===== config.mk =====
export PLATFORM = ihp-sg13g2
export DESIGN_NAME = div_arbiter_flat
export DESIGN_NICKNAME = d
export VERILOG_FILES = /design/src/rtl/div_arbiter_pkg.sv /design/src/rtl/div_arbiter_if.sv /design/src/rtl/div_arbiter_rr_arbiter.sv /design/src/rtl/div_arbiter.sv /design/src/flat_wrapper.sv
export SDC_FILE = /design/constraint.sdc
export NUM_CORES = 1
export LEC_CHECK = 0
export BUFFER_PORTS_ARGS = -buffer_cell sg13g2_buf_2
export CAP_MARGIN = 10
export CELL_PAD_IN_SITES_DETAIL_PLACEMENT = 2
export CELL_PAD_IN_SITES_GLOBAL_PLACEMENT = 2
export CORE_MARGIN = 35
export CORE_UTILIZATION = 30
export CTS_CLUSTER_SIZE = 8
export DETAILED_ROUTE_END_ITERATION = 16
export GPL_ROUTABILITY_DRIVEN = 0
export HOLD_SLACK_MARGIN = 0.1
export PLACE_DENSITY_LB_ADDON = 0.1
export SLEW_MARGIN = 20
export SYNTH_ARGS = -nofsm -noshare
export SYNTH_HDL_FRONTEND = slang
export SYNTH_SLANG_ARGS = --single-unit

===== constraint.sdc =====
create_clock -name clk_i -period 2.5 [get_ports clk_i]
set_input_delay 0 -clock clk_i [delete_from_list [all_inputs] [get_ports clk_i]]
set_output_delay 0 -clock clk_i [all_outputs]
set_load 0.05 [all_outputs]

===== src/rtl/div_arbiter_pkg.sv =====
// Shared types for the Falco divider arbiter: operand width, divide op encoding,
// arbiter state encoding and the optional result-reuse entry.
package Falco_pkg;

  localparam int XLEN_WIDTH = 32;
  typedef logic [XLEN_WIDTH-1:0] xlen_data_t;

  localparam int NUM_DIV_REQ = 2;

  typedef enum logic [1:0] {
    DIV_OP_DIV  = 2'b00,
    DIV_OP_DIVU = 2'b01,
    DIV_OP_REM  = 2'b10,
    DIV_OP_REMU = 2'b11
  } div_op_e;

  typedef enum logic [1:0] {
    S_IDLE  = 2'b00,
    S_ISSUE = 2'b01,
    S_WAIT  = 2'b10,
    S_DRAIN = 2'b11
  } div_arb_state_e;

  typedef struct packed {
    xlen_data_t a;
    xlen_data_t b;
    div_op_e    op;
    xlen_data_t result;
    logic       valid;
  } div_reuse_entry_t;

endpackage


===== src/rtl/div_arbiter_if.sv =====
// Requester and divider handshake bundle for div_arbiter. The slave modport is
// the arbiter's view; master is the requesters plus the divider.
interface div_arbiter_if #(
  parameter int NUM_REQ = Falco_pkg::NUM_DIV_REQ
) ();
  import Falco_pkg::*;

  logic [NUM_REQ-1:0]            req_i;
  xlen_data_t [NUM_REQ-1:0]      a_i;
  xlen_data_t [NUM_REQ-1:0]      b_i;
  logic [NUM_REQ-1:0][1:0]       op_i;
  logic [NUM_REQ-1:0]            kill_i;
  logic [NUM_REQ-1:0]            grant_o;
  logic [NUM_REQ-1:0]            result_valid_o;
  xlen_data_t                    result_o;
  logic                          busy_o;
  logic                          div_req_o;
  logic                          div_kill_o;
  xlen_data_t                    div_a_o;
  xlen_data_t                    div_b_o;
  logic [1:0]                    div_op_o;
  logic                          div_stall_o;
  logic                          div_ready_i;
  logic                          div_result_valid_i;
  xlen_data_t                    div_result_i;

  modport slave (
    input  req_i, a_i, b_i, op_i, kill_i,
    input  div_ready_i, div_result_valid_i, div_result_i,
    output grant_o, result_valid_o, result_o, busy_o,
    output div_req_o, div_kill_o, div_a_o, div_b_o, div_op_o, div_stall_o
  );

  modport master (
    output req_i, a_i, b_i, op_i, kill_i,
    output div_ready_i, div_result_valid_i, div_result_i,
    input  grant_o, result_valid_o, result_o, busy_o,
    input  div_req_o, div_kill_o, div_a_o, div_b_o, div_op_o, div_stall_o
  );

endinterface


===== src/rtl/div_arbiter_rr_arbiter.sv =====
// N-way round-robin arbiter: combinational one-hot grant, priority pointer moves
// to the lane after the grantee whenever advance_i is high.
module rr_arbiter #(
  parameter int N = 2
) (
  input  logic         clk_i,
  input  logic         rst_i,
  input  logic [N-1:0] req_i,
  input  logic         advance_i,
  output logic [N-1:0] grant_o
);

  localparam int IdxW = (N > 1) ? $clog2(N) : 1;

  logic [IdxW-1:0] ptr_q, ptr_d;
  logic            found;

  // Indices never exceed 2N-1, so a single subtraction wraps them.
  function automatic int wrap(input int v);
    return (v >= N) ? v - N : v;
  endfunction

  always_comb begin
    grant_o = '0;
    ptr_d   = ptr_q;
    found   = 1'b0;
    for (int i = 0; i < N; i++) begin
      if (!found && req_i[IdxW'(wrap(int'(ptr_q) + i))]) begin
        found                                    = 1'b1;
        grant_o[IdxW'(wrap(int'(ptr_q) + i))]    = 1'b1;
        ptr_d                                    = IdxW'(wrap(int'(ptr_q) + i + 1));
      end
    end
  end

  always_ff @(posedge clk_i) begin
    if (rst_i) begin
      ptr_q <= '0;
    end else if (advance_i && found) begin
      ptr_q <= ptr_d;
    end
  end

endmodule


===== src/rtl/div_arbiter.sv =====
// Shares one multi-cycle divider between NUM_REQ requesters: round-robin grant,
// kill forwarding with drain, per-owner result pulse. Optional DIV_ARB_REUSE_EN.
module div_arbiter
  import Falco_pkg::*;
#(
  parameter int NUM_REQ = NUM_DIV_REQ
) (
  input logic           clk_i,
  input logic           rst_i,
  div_arbiter_if.slave  bus
);

  div_arb_state_e       state_q;
  logic [NUM_REQ-1:0]   owner_q;
  logic [NUM_REQ-1:0]   result_valid_q;
  xlen_data_t           result_q;
  logic                 div_req_q;
  logic                 div_kill_q;
  xlen_data_t           div_a_q;
  xlen_data_t           div_b_q;
  div_op_e              div_op_q;
  logic                 kill_pend_q;
  logic                 drain_first_q;

  logic [NUM_REQ-1:0]   eligible;
  logic [NUM_REQ-1:0]   rr_gnt;
  logic                 advance;
  logic                 kill_now;
  xlen_data_t           sel_a;
  xlen_data_t           sel_b;
  logic [1:0]           sel_op;
  logic                 reuse_hit;
  xlen_data_t           reuse_result;

  assign eligible = bus.req_i & ~bus.kill_i;
  assign advance  = !rst_i && (state_q == S_IDLE) && bus.div_ready_i && (|eligible);
  assign kill_now = kill_pend_q || (|(bus.kill_i & owner_q));

  rr_arbiter #(.N(NUM_REQ)) u_rr (
    .clk_i     (clk_i),
    .rst_i     (rst_i),
    .req_i     (eligible),
    .advance_i (advance),
    .grant_o   (rr_gnt)
  );

  always_comb begin
    sel_a  = '0;
    sel_b  = '0;
    sel_op = '0;
    for (int k = 0; k < NUM_REQ; k++) begin
      if (rr_gnt[k]) begin
        sel_a  = bus.a_i[k];
        sel_b  = bus.b_i[k];
        sel_op = bus.op_i[k];
      end
    end
  end

`ifdef DIV_ARB_REUSE_EN
  div_reuse_entry_t entry_q;
  logic             deliver;

  assign deliver      = (state_q == S_WAIT) && !kill_now && bus.div_result_valid_i;
  assign reuse_hit    = entry_q.valid && (entry_q.a == sel_a) && (entry_q.b == sel_b)
                        && (entry_q.op == div_op_e'(sel_op));
  assign reuse_result = entry_q.result;

  // Only the valid bit needs reset; the payload is ignored while invalid.
  always_ff @(posedge clk_i) begin
    if (rst_i) begin
      entry_q.valid <= 1'b0;
    end else if (deliver) begin
      entry_q <= '{a: div_a_q, b: div_b_q, op: div_op_q,
                   result: bus.div_result_i, valid: 1'b1};
    end
  end
`else
  assign reuse_hit    = 1'b0;
  assign reuse_result = '0;
`endif

  always_ff @(posedge clk_i) begin
    if (rst_i) begin
      state_q        <= S_IDLE;
      owner_q        <= '0;
      result_valid_q <= '0;
      result_q       <= '0;
      div_req_q      <= 1'b0;
      div_kill_q     <= 1'b0;
      div_a_q        <= '0;
      div_b_q        <= '0;
      div_op_q       <= DIV_OP_DIV;
      kill_pend_q    <= 1'b0;
      drain_first_q  <= 1'b0;
    end else begin
      result_valid_q <= '0;
      div_kill_q     <= 1'b0;
      unique case (state_q)
        S_IDLE: begin
          if (advance) begin
            owner_q <= rr_gnt;
            if (reuse_hit) begin
              result_q       <= reuse_result;
              result_valid_q <= rr_gnt;
            end else begin
              div_a_q     <= sel_a;
              div_b_q     <= sel_b;
              div_op_q    <= div_op_e'(sel_op);
              div_req_q   <= 1'b1;
              kill_pend_q <= 1'b0;
              state_q     <= S_ISSUE;
            end
          end
        end
        S_ISSUE: begin
          // The request is already on its way; a kill here is honoured next cycle.
          div_req_q   <= 1'b0;
          kill_pend_q <= |(bus.kill_i & owner_q);
          state_q     <= S_WAIT;
        end
        S_WAIT: begin
          if (kill_now) begin
            div_kill_q    <= 1'b1;
            kill_pend_q   <= 1'b0;
            drain_first_q <= 1'b1;
            state_q       <= S_DRAIN;
          end else if (bus.div_result_valid_i) begin
            result_q       <= bus.div_result_i;
            result_valid_q <= owner_q;
            state_q        <= S_IDLE;
          end
        end
        S_DRAIN: begin
          // The first cycle's ready is stale: the divider has not yet seen the kill.
          drain_first_q <= 1'b0;
          if (!drain_first_q && bus.div_ready_i && !bus.div_result_valid_i) begin
            state_q <= S_IDLE;
          end
        end
        default: state_q <= S_IDLE;
      endcase
    end
  end

  assign bus.grant_o        = advance ? rr_gnt : '0;
  assign bus.result_valid_o = result_valid_q;
  assign bus.result_o       = result_q;
  assign bus.busy_o         = (state_q != S_IDLE);
  assign bus.div_req_o      = div_req_q;
  assign bus.div_kill_o     = div_kill_q;
  assign bus.div_a_o        = div_a_q;
  assign bus.div_b_o        = div_b_q;
  assign bus.div_op_o       = div_op_q;
  assign bus.div_stall_o    = 1'b0;

endmodule


===== src/flat_wrapper.sv =====
// flat-port wrapper written by rule: the top's interface ports become plain ports
module div_arbiter_flat import Falco_pkg::*;
#(
  parameter int NUM_REQ = NUM_DIV_REQ
)
  (clk_i, rst_i, bus_req_i, bus_a_i, bus_b_i, bus_op_i, bus_kill_i, bus_div_ready_i, bus_div_result_valid_i, bus_div_result_i, bus_grant_o, bus_result_valid_o, bus_result_o, bus_busy_o, bus_div_req_o, bus_div_kill_o, bus_div_a_o, bus_div_b_o, bus_div_op_o, bus_div_stall_o);
  div_arbiter_if #(.NUM_REQ(NUM_REQ)) bus_i ();
  input logic clk_i;
  input logic rst_i;
  input wire logic [$bits(bus_i.req_i)-1:0] bus_req_i;
  input wire logic [$bits(bus_i.a_i)-1:0] bus_a_i;
  input wire logic [$bits(bus_i.b_i)-1:0] bus_b_i;
  input wire logic [$bits(bus_i.op_i)-1:0] bus_op_i;
  input wire logic [$bits(bus_i.kill_i)-1:0] bus_kill_i;
  input wire logic [$bits(bus_i.div_ready_i)-1:0] bus_div_ready_i;
  input wire logic [$bits(bus_i.div_result_valid_i)-1:0] bus_div_result_valid_i;
  input wire logic [$bits(bus_i.div_result_i)-1:0] bus_div_result_i;
  output wire logic [$bits(bus_i.grant_o)-1:0] bus_grant_o;
  output wire logic [$bits(bus_i.result_valid_o)-1:0] bus_result_valid_o;
  output wire logic [$bits(bus_i.result_o)-1:0] bus_result_o;
  output wire logic [$bits(bus_i.busy_o)-1:0] bus_busy_o;
  output wire logic [$bits(bus_i.div_req_o)-1:0] bus_div_req_o;
  output wire logic [$bits(bus_i.div_kill_o)-1:0] bus_div_kill_o;
  output wire logic [$bits(bus_i.div_a_o)-1:0] bus_div_a_o;
  output wire logic [$bits(bus_i.div_b_o)-1:0] bus_div_b_o;
  output wire logic [$bits(bus_i.div_op_o)-1:0] bus_div_op_o;
  output wire logic [$bits(bus_i.div_stall_o)-1:0] bus_div_stall_o;
  assign bus_i.req_i = bus_req_i;
  assign bus_i.a_i = bus_a_i;
  assign bus_i.b_i = bus_b_i;
  assign bus_i.op_i = bus_op_i;
  assign bus_i.kill_i = bus_kill_i;
  assign bus_i.div_ready_i = bus_div_ready_i;
  assign bus_i.div_result_valid_i = bus_div_result_valid_i;
  assign bus_i.div_result_i = bus_div_result_i;
  assign bus_grant_o = bus_i.grant_o;
  assign bus_result_valid_o = bus_i.result_valid_o;
  assign bus_result_o = bus_i.result_o;
  assign bus_busy_o = bus_i.busy_o;
  assign bus_div_req_o = bus_i.div_req_o;
  assign bus_div_kill_o = bus_i.div_kill_o;
  assign bus_div_a_o = bus_i.div_a_o;
  assign bus_div_b_o = bus_i.div_b_o;
  assign bus_div_op_o = bus_i.div_op_o;
  assign bus_div_stall_o = bus_i.div_stall_o;
  div_arbiter #(.NUM_REQ(NUM_REQ)) u_core (.clk_i(clk_i), .rst_i(rst_i), .bus(bus_i));
endmodule

## Yosys cells after proc, flatten, opt, wreduce, memory -nomap -nowiden

Cells that the tools add are included.

| storage, ports and cells | value |
|---|---|
| ROM bits | 0 |
| flip-flop bits (word level) | 109 |
| latch bits | 0 |
| RAM bits | 0 |
| memories | 0 |
| input bits | 172 |
| output and inout port bits | 106 |

| cells by class | value |
|---|---|
| multipliers | 0 |
| equality and inequality tests | 7 |
| order comparisons | 7 |
| bitwise logic cells | 7 |
| muxes and demuxes | 37 |
| reduce and logical (&&, ||, !) cells | 31 |
| add/subtract/negate cells | 5 |
| divide/modulo/power cells | 0 |
| shift-type cells | 0 |

Operators by type and width:

| cell | count |
|---|---|
| $mux 32 | 4 |
| $mux 1 | 18 |
| $mux 2 | 9 |
| $logic_and 1x1->1 | 9 |
| $reduce_and 3->1 | 3 |
| $pmux 2 s4 | 1 |
| $reduce_and 2->1 | 4 |
| $reduce_bool 2->1 | 4 |
| $lt 1x3->1 const B | 2 |
| $ne 2x1->1 const B | 3 |
| $reduce_or 2->1 | 3 |
| $and 2x2->2 | 2 |
| $eq 2x2->1 const B | 2 |
| $logic_not 1->1 | 4 |
| $pmux 1 s2 | 2 |
| $reduce_or 4->1 | 1 |
| $add 2x1->3 const B | 1 |
| $ge 3x2->1 const B | 1 |
| $ne 3x2->1 const B | 1 |
| $not 1->1 | 3 |
| $pmux 1 s3 | 1 |
| $reduce_bool 3->1 | 1 |
| $sub 1x1->1 const B | 3 |
| $add 1x1->2 const B | 1 |
| other kinds (9) | 11 |

## Logic depth before layout (Yosys ltp)

| logic depth | value |
|---|---|
| depth in word-level cells | 11 |
| depth in mapped cells | 7 |
| mapped depth without buffers | 5 |

## Cells and area by module

A second synthesis with hierarchy kept.

| unflattened totals | value |
|---|---|
| cells, all modules | 599 |
| area total of the unflattened synthesis | 10693.4 um2 |

Modules (own cells, without submodules):

| module | cells an instance | sequential area each (um2) | instances | area each (um2) |
|---|---|---|---|---|
| div_arbiter | 590 | 5290.8 | 1 | 10568.2 |
| rr_arbiter | 9 | 49.0 | 1 | 125.2 |

## Worst setup path after synthesis

Ideal clock, no wire load.

| timing path | value |
|---|---|
| path kind | register -> register |
| from | register u_core.state_q[0] |
| to | register u_core.div_a_q[19] (netlist: u_core.bus.div_a_o[19]) |
| path buffers | 2 |
| arrival time | 1.013 ns |
| path slack | 1.361 ns |
| cell stages (with the launch flop) | 8 |
| required time | 2.374 ns |
| path through | dfrbpq_1 > nor2_2 > inv_1 > nor4_2 > buf_2 > buf_8 > nand2_1 > a21oi_1 |

| between the ends | value |
|---|---|
| cells in the longest elaborated chain, start to end | 5 |

Ends and longest elaborated chain:

| element | line | text |
|---|---|---|
| from (decl) | div_arbiter.sv:13 | `div_arb_state_e state_q;` |
| from (signal assigned) | div_arbiter.sv:85 | `state_q <= S_IDLE;` |
| from (signal assigned) | div_arbiter.sv:112 | `state_q <= S_ISSUE;` |
| from (signal assigned) | div_arbiter.sv:120 | `state_q <= S_WAIT;` |
| $logic_not 2->1 * | div_arbiter.sv:36, div_arbiter.sv:99 |  |
| $logic_and 1x1->1 (3 in a row) | div_arbiter.sv:36 | `assign advance = !rst_i && (state_q == S_IDLE) && bus.div_ready_i && (\|eligible);` |
| $reduce_and 2->1 (no source line) * | -- |  |
| to (signal assigned) | div_arbiter.sv:107 | `div_a_q <= sel_a;` |
| to (decl) | div_arbiter.sv:19 | `xlen_data_t div_a_q;` |

Mark *: on every way between the ends. The rest lies on a longest branch, timed or not.
A chain may end at the register's enable or synchronous reset.

## Worst setup path in the final report

| timing path | value |
|---|---|
| from | register u_core.state_q[0] |
| to | register u_core.div_b_q[23] (netlist: u_core.bus.div_b_o[23]) |

| between the ends | value |
|---|---|
| cells in the longest elaborated chain, start to end | 5 |

Ends and longest elaborated chain:

| element | line | text |
|---|---|---|
| $logic_not 2->1 * | div_arbiter.sv:36, div_arbiter.sv:99 |  |
| $logic_and 1x1->1 (3 in a row) | div_arbiter.sv:36 |  |
| $reduce_and 2->1 (no source line) * | -- |  |
| to (signal assigned) | div_arbiter.sv:108 | `div_b_q <= sel_b;` |
| to (decl) | div_arbiter.sv:20 | `xlen_data_t div_b_q;` |

Marked as above.

==> flow_summary.json <==
{
  "reg2reg_depth": 7,
  "crit_end": "u_core.bus.div_b_o[23]",
  "routedWlPerCell_um": 32.1,
  "fin_util": 0.502,
  "die_area_um2": 56800,
  "slowest_delay_ns": 0.38,
  "fp.dieH_um": 238,
  "relSlewSlack": 0.824,
  "nFillCells": 1711,
  "firstDrtPassIters": 4,
  "track_usage": 0.0704,
  "synth_area_leaders": "dfrbpq_1, nand2_1, a21oi_1, o21ai_1, buf_1",
  "worst_slew_pin_slew_ns": 0.441,
  "core_um2": 27300,
  "synthCells": 493,
  "timing.rr.start": "u_core.state_q[0]",
  "crit_slowest_cell": "nor4_2",
  "die_w_um": 238,
  "htree_levels": 4,
  "cts-root-buf": "buf_8",
  "drive_gt1_frac": 0.241,
  "overflow": 0,
  "antenna_found_initial": 0,
  "hold_buffers": 108,
  "required_ns": 2.66,
  "ant_nets": 0,
  "cts.clk_slew.worst_paths_ns": 0.03,
  "fmax_mhz": 639,
  "synth_warnings": 1,
  "crit_chain": "nor2_2 -> inv_1 -> nor4_2 -> buf_2 -> buf_1 -> nand2_1 -> a21oi_1",
  "r2r-end": "u_core.bus.div_b_o[23]",
  "place_hpwl_um": 23200,
  "drv_fanout": 1,
  "cts_tree": "built",
  "drt_iter0_drc": 161,
  "worst-r2r-setup-slack_ns": 0.94,
  "hold_path_class": "in2reg",
  "areaGrowthSynthToFinish_pct": 61.4,
  "ir_drop_uv": 34600,
  "status": "finished with violations",
  "yosysTopAreaCell": "dfrbpq_1",
  "post-route-period-util": 0.626,
  "finalHoldViolations": 0,
  "syn_area_um2": 8500,
  "holdWs_ns": 0.182,
  "via_per_inst": 5.06,
  "grt_pass1_wl_um": 44600,
  "cp-end-kind": "flip-flop",
  "start_util": 0.311,
  "placement.io_buffers": 208,
  "routed_wirelength_um": 30500,
  "cts.sinks": 107,
  "nNetsFinal": 1119,
  "p_per_area_nw_per_um2": 312,
  "diodes": 0,
  "pin_count": 278,
  "grtUsagemetal3": 0.107,
  "drc_errors": 0,
  "grt_pass1_vias": 5456,
  "finalSetupViolations": 0,
  "gr-usage-metal4": 0,
  "cp_max_fo": 8,
  "vias": 4805,
  "fin_crit_ns": 1.56,
  "critical_path_arrival_ns": 1.72,
  "critPathKind": "reg2reg",
  "avgSynthCellArea_um2": 17.2,
  "leakage_uw": 0.933,
  "maxCapViolations": 0,
  "setup_tns_ns": 0,
  "synth_top_area_frac": 0.617,
  "insertion_delay_ns": 0.30,
  "grt_util_metal2": 0.182,
  "postCtsSetupRepairBufs": 0,
  "tapCellCount": 0,
  "maxSlewViolCount": 0,
  "rsz0062_at_grt": "false",
  "ys_types": 24,
  "ys_ff_latch": 107,
  "setup.worst_path.start_class": "flip-flop",
  "clock_skew_ns": 0.00513,
  "worstSetupStartpoint": "u_core.state_q[0]",
  "cts_made_buffers": 17,
  "grt_most_used_layer": "Metal2",
  "yosysSeqAreaShare": 0.617,
  "grt_max_degree": 17,
  "violations": "fanout limit",
  "clk_path_buf_depth": 2,
  "ctsResizeCount": 0,
  "rows": 43
}
layer usage:
layer	vias up	wire length, um	share of wire
Metal2	2244	17700	0.58
Metal4	0	34	0.0011
Metal3	15	12800	0.42
Metal1	2546	-	-
Metal5	-	0	0
cell type report:
| type | count | area [um2] | share of cell area |
|---|---|---|---|
| sequential | 107 | 5240 | 0.382 |
| timing repair buffer | 373 | 4070 | 0.297 |
| multi-input combinational | 333 | 2800 | 0.204 |
| tie | 110 | 798 | 0.0582 |
| clock buffer | 17 | 749 | 0.0546 |
| clock inverter | 5 | 27.2 | 0.00198 |
| inverter | 5 | 27.2 | 0.00198 |
state kept, by name (all words and copies together) (netlist names), 2 cells and up:
signal,flops
u_core.bus.div_a_o,32
u_core.bus.div_b_o,32
u_core.bus.result_o,32
u_core.state_q,2
u_core.bus.div_op_o,2
per-stage QoR:
step / power, uW / area (um2) / setup slack, ns / cells
5_1_grt: 4410 / 13700 / 0.689 / 950
2_1_floorplan: 2590 / 9280 / 1.36 / 601
4_1_cts: 4310 / 13700 / 0.863 / 950
3_5_place_dp: 2730 / 11200 / 0.869 / 820
6_report: 4280 / 13700 / 0.936 / 950
3_3_place_gp: 2720 / 11200 / 0.896 / 820
where the power goes:
group	total (uW)	internal (uW)	switching, uW
Combinational	425	184	241
Clock	1470	964	505
Sequential	2390	2370	15.8
worst min path at each step:
stage | cells after the start | end | slack, ns | startpoint
after detailed placement | 3 | u_core.bus.result_o[2] | 0.18 | bus_div_result_i[2]
after CTS | 5 | u_core.bus.div_a_o[27] | 0.15 | bus_req_i[1]
after global routing | 5 | u_core.bus.div_a_o[31] | 0.22 | bus_req_i[1]
after global placement | 3 | u_core.bus.div_a_o[1] | 0.17 | bus_a_i[1]
after floorplan | 2 | u_core.bus.div_a_o[0] | 0.11 | bus_a_i[0]
final | 5 | u_core.bus.div_a_o[29] | 0.18 | bus_req_i[1]
worst max-delay path: cells and delay by family, from the launching register on:
kind,cells,cell delay [ns]
AOI/OAI and AO/OA,1,0.11
buffers and inverters,3,0.50
and+or+nand+nor,3,0.59
DFF,1,0.23
placed cells by master (no fill, tap or decap), types with 10 or more instances in the layout:
cell / n
buf_1: 55
nand2_1: 134
dfrbpq_1: 107
inv_1: 10
dlygate4sd3_1: 108
tiehi: 107
o21ai_1: 71
buf_16: 16
buf_2: 210
a21oi_1: 106
cells by family after synthesis:
| family | share of synthesized area |
|---|---|
| AOI/OAI and AO/OA | 0.190 |
| buffers and inverters | 0.0517 |
| other | 0.00171 |
| and+or+nand+nor | 0.140 |
| DFF | 0.617 |
synth_stat cells (all sizes together):
library cell  count
and4              1
nand3             2
o21ai            71
nand2b            2
tiehi             1
or3               1
a21oi           106
and3              1
inv               5
nand2           134
nor2b             2
nor4              2
or2               1
nor2              4
and2              3
tielo             1
a22oi             1
nor3              2
dfrbpq          107
buf              46
Note: power is estimated with default switching activity, not from simulation.
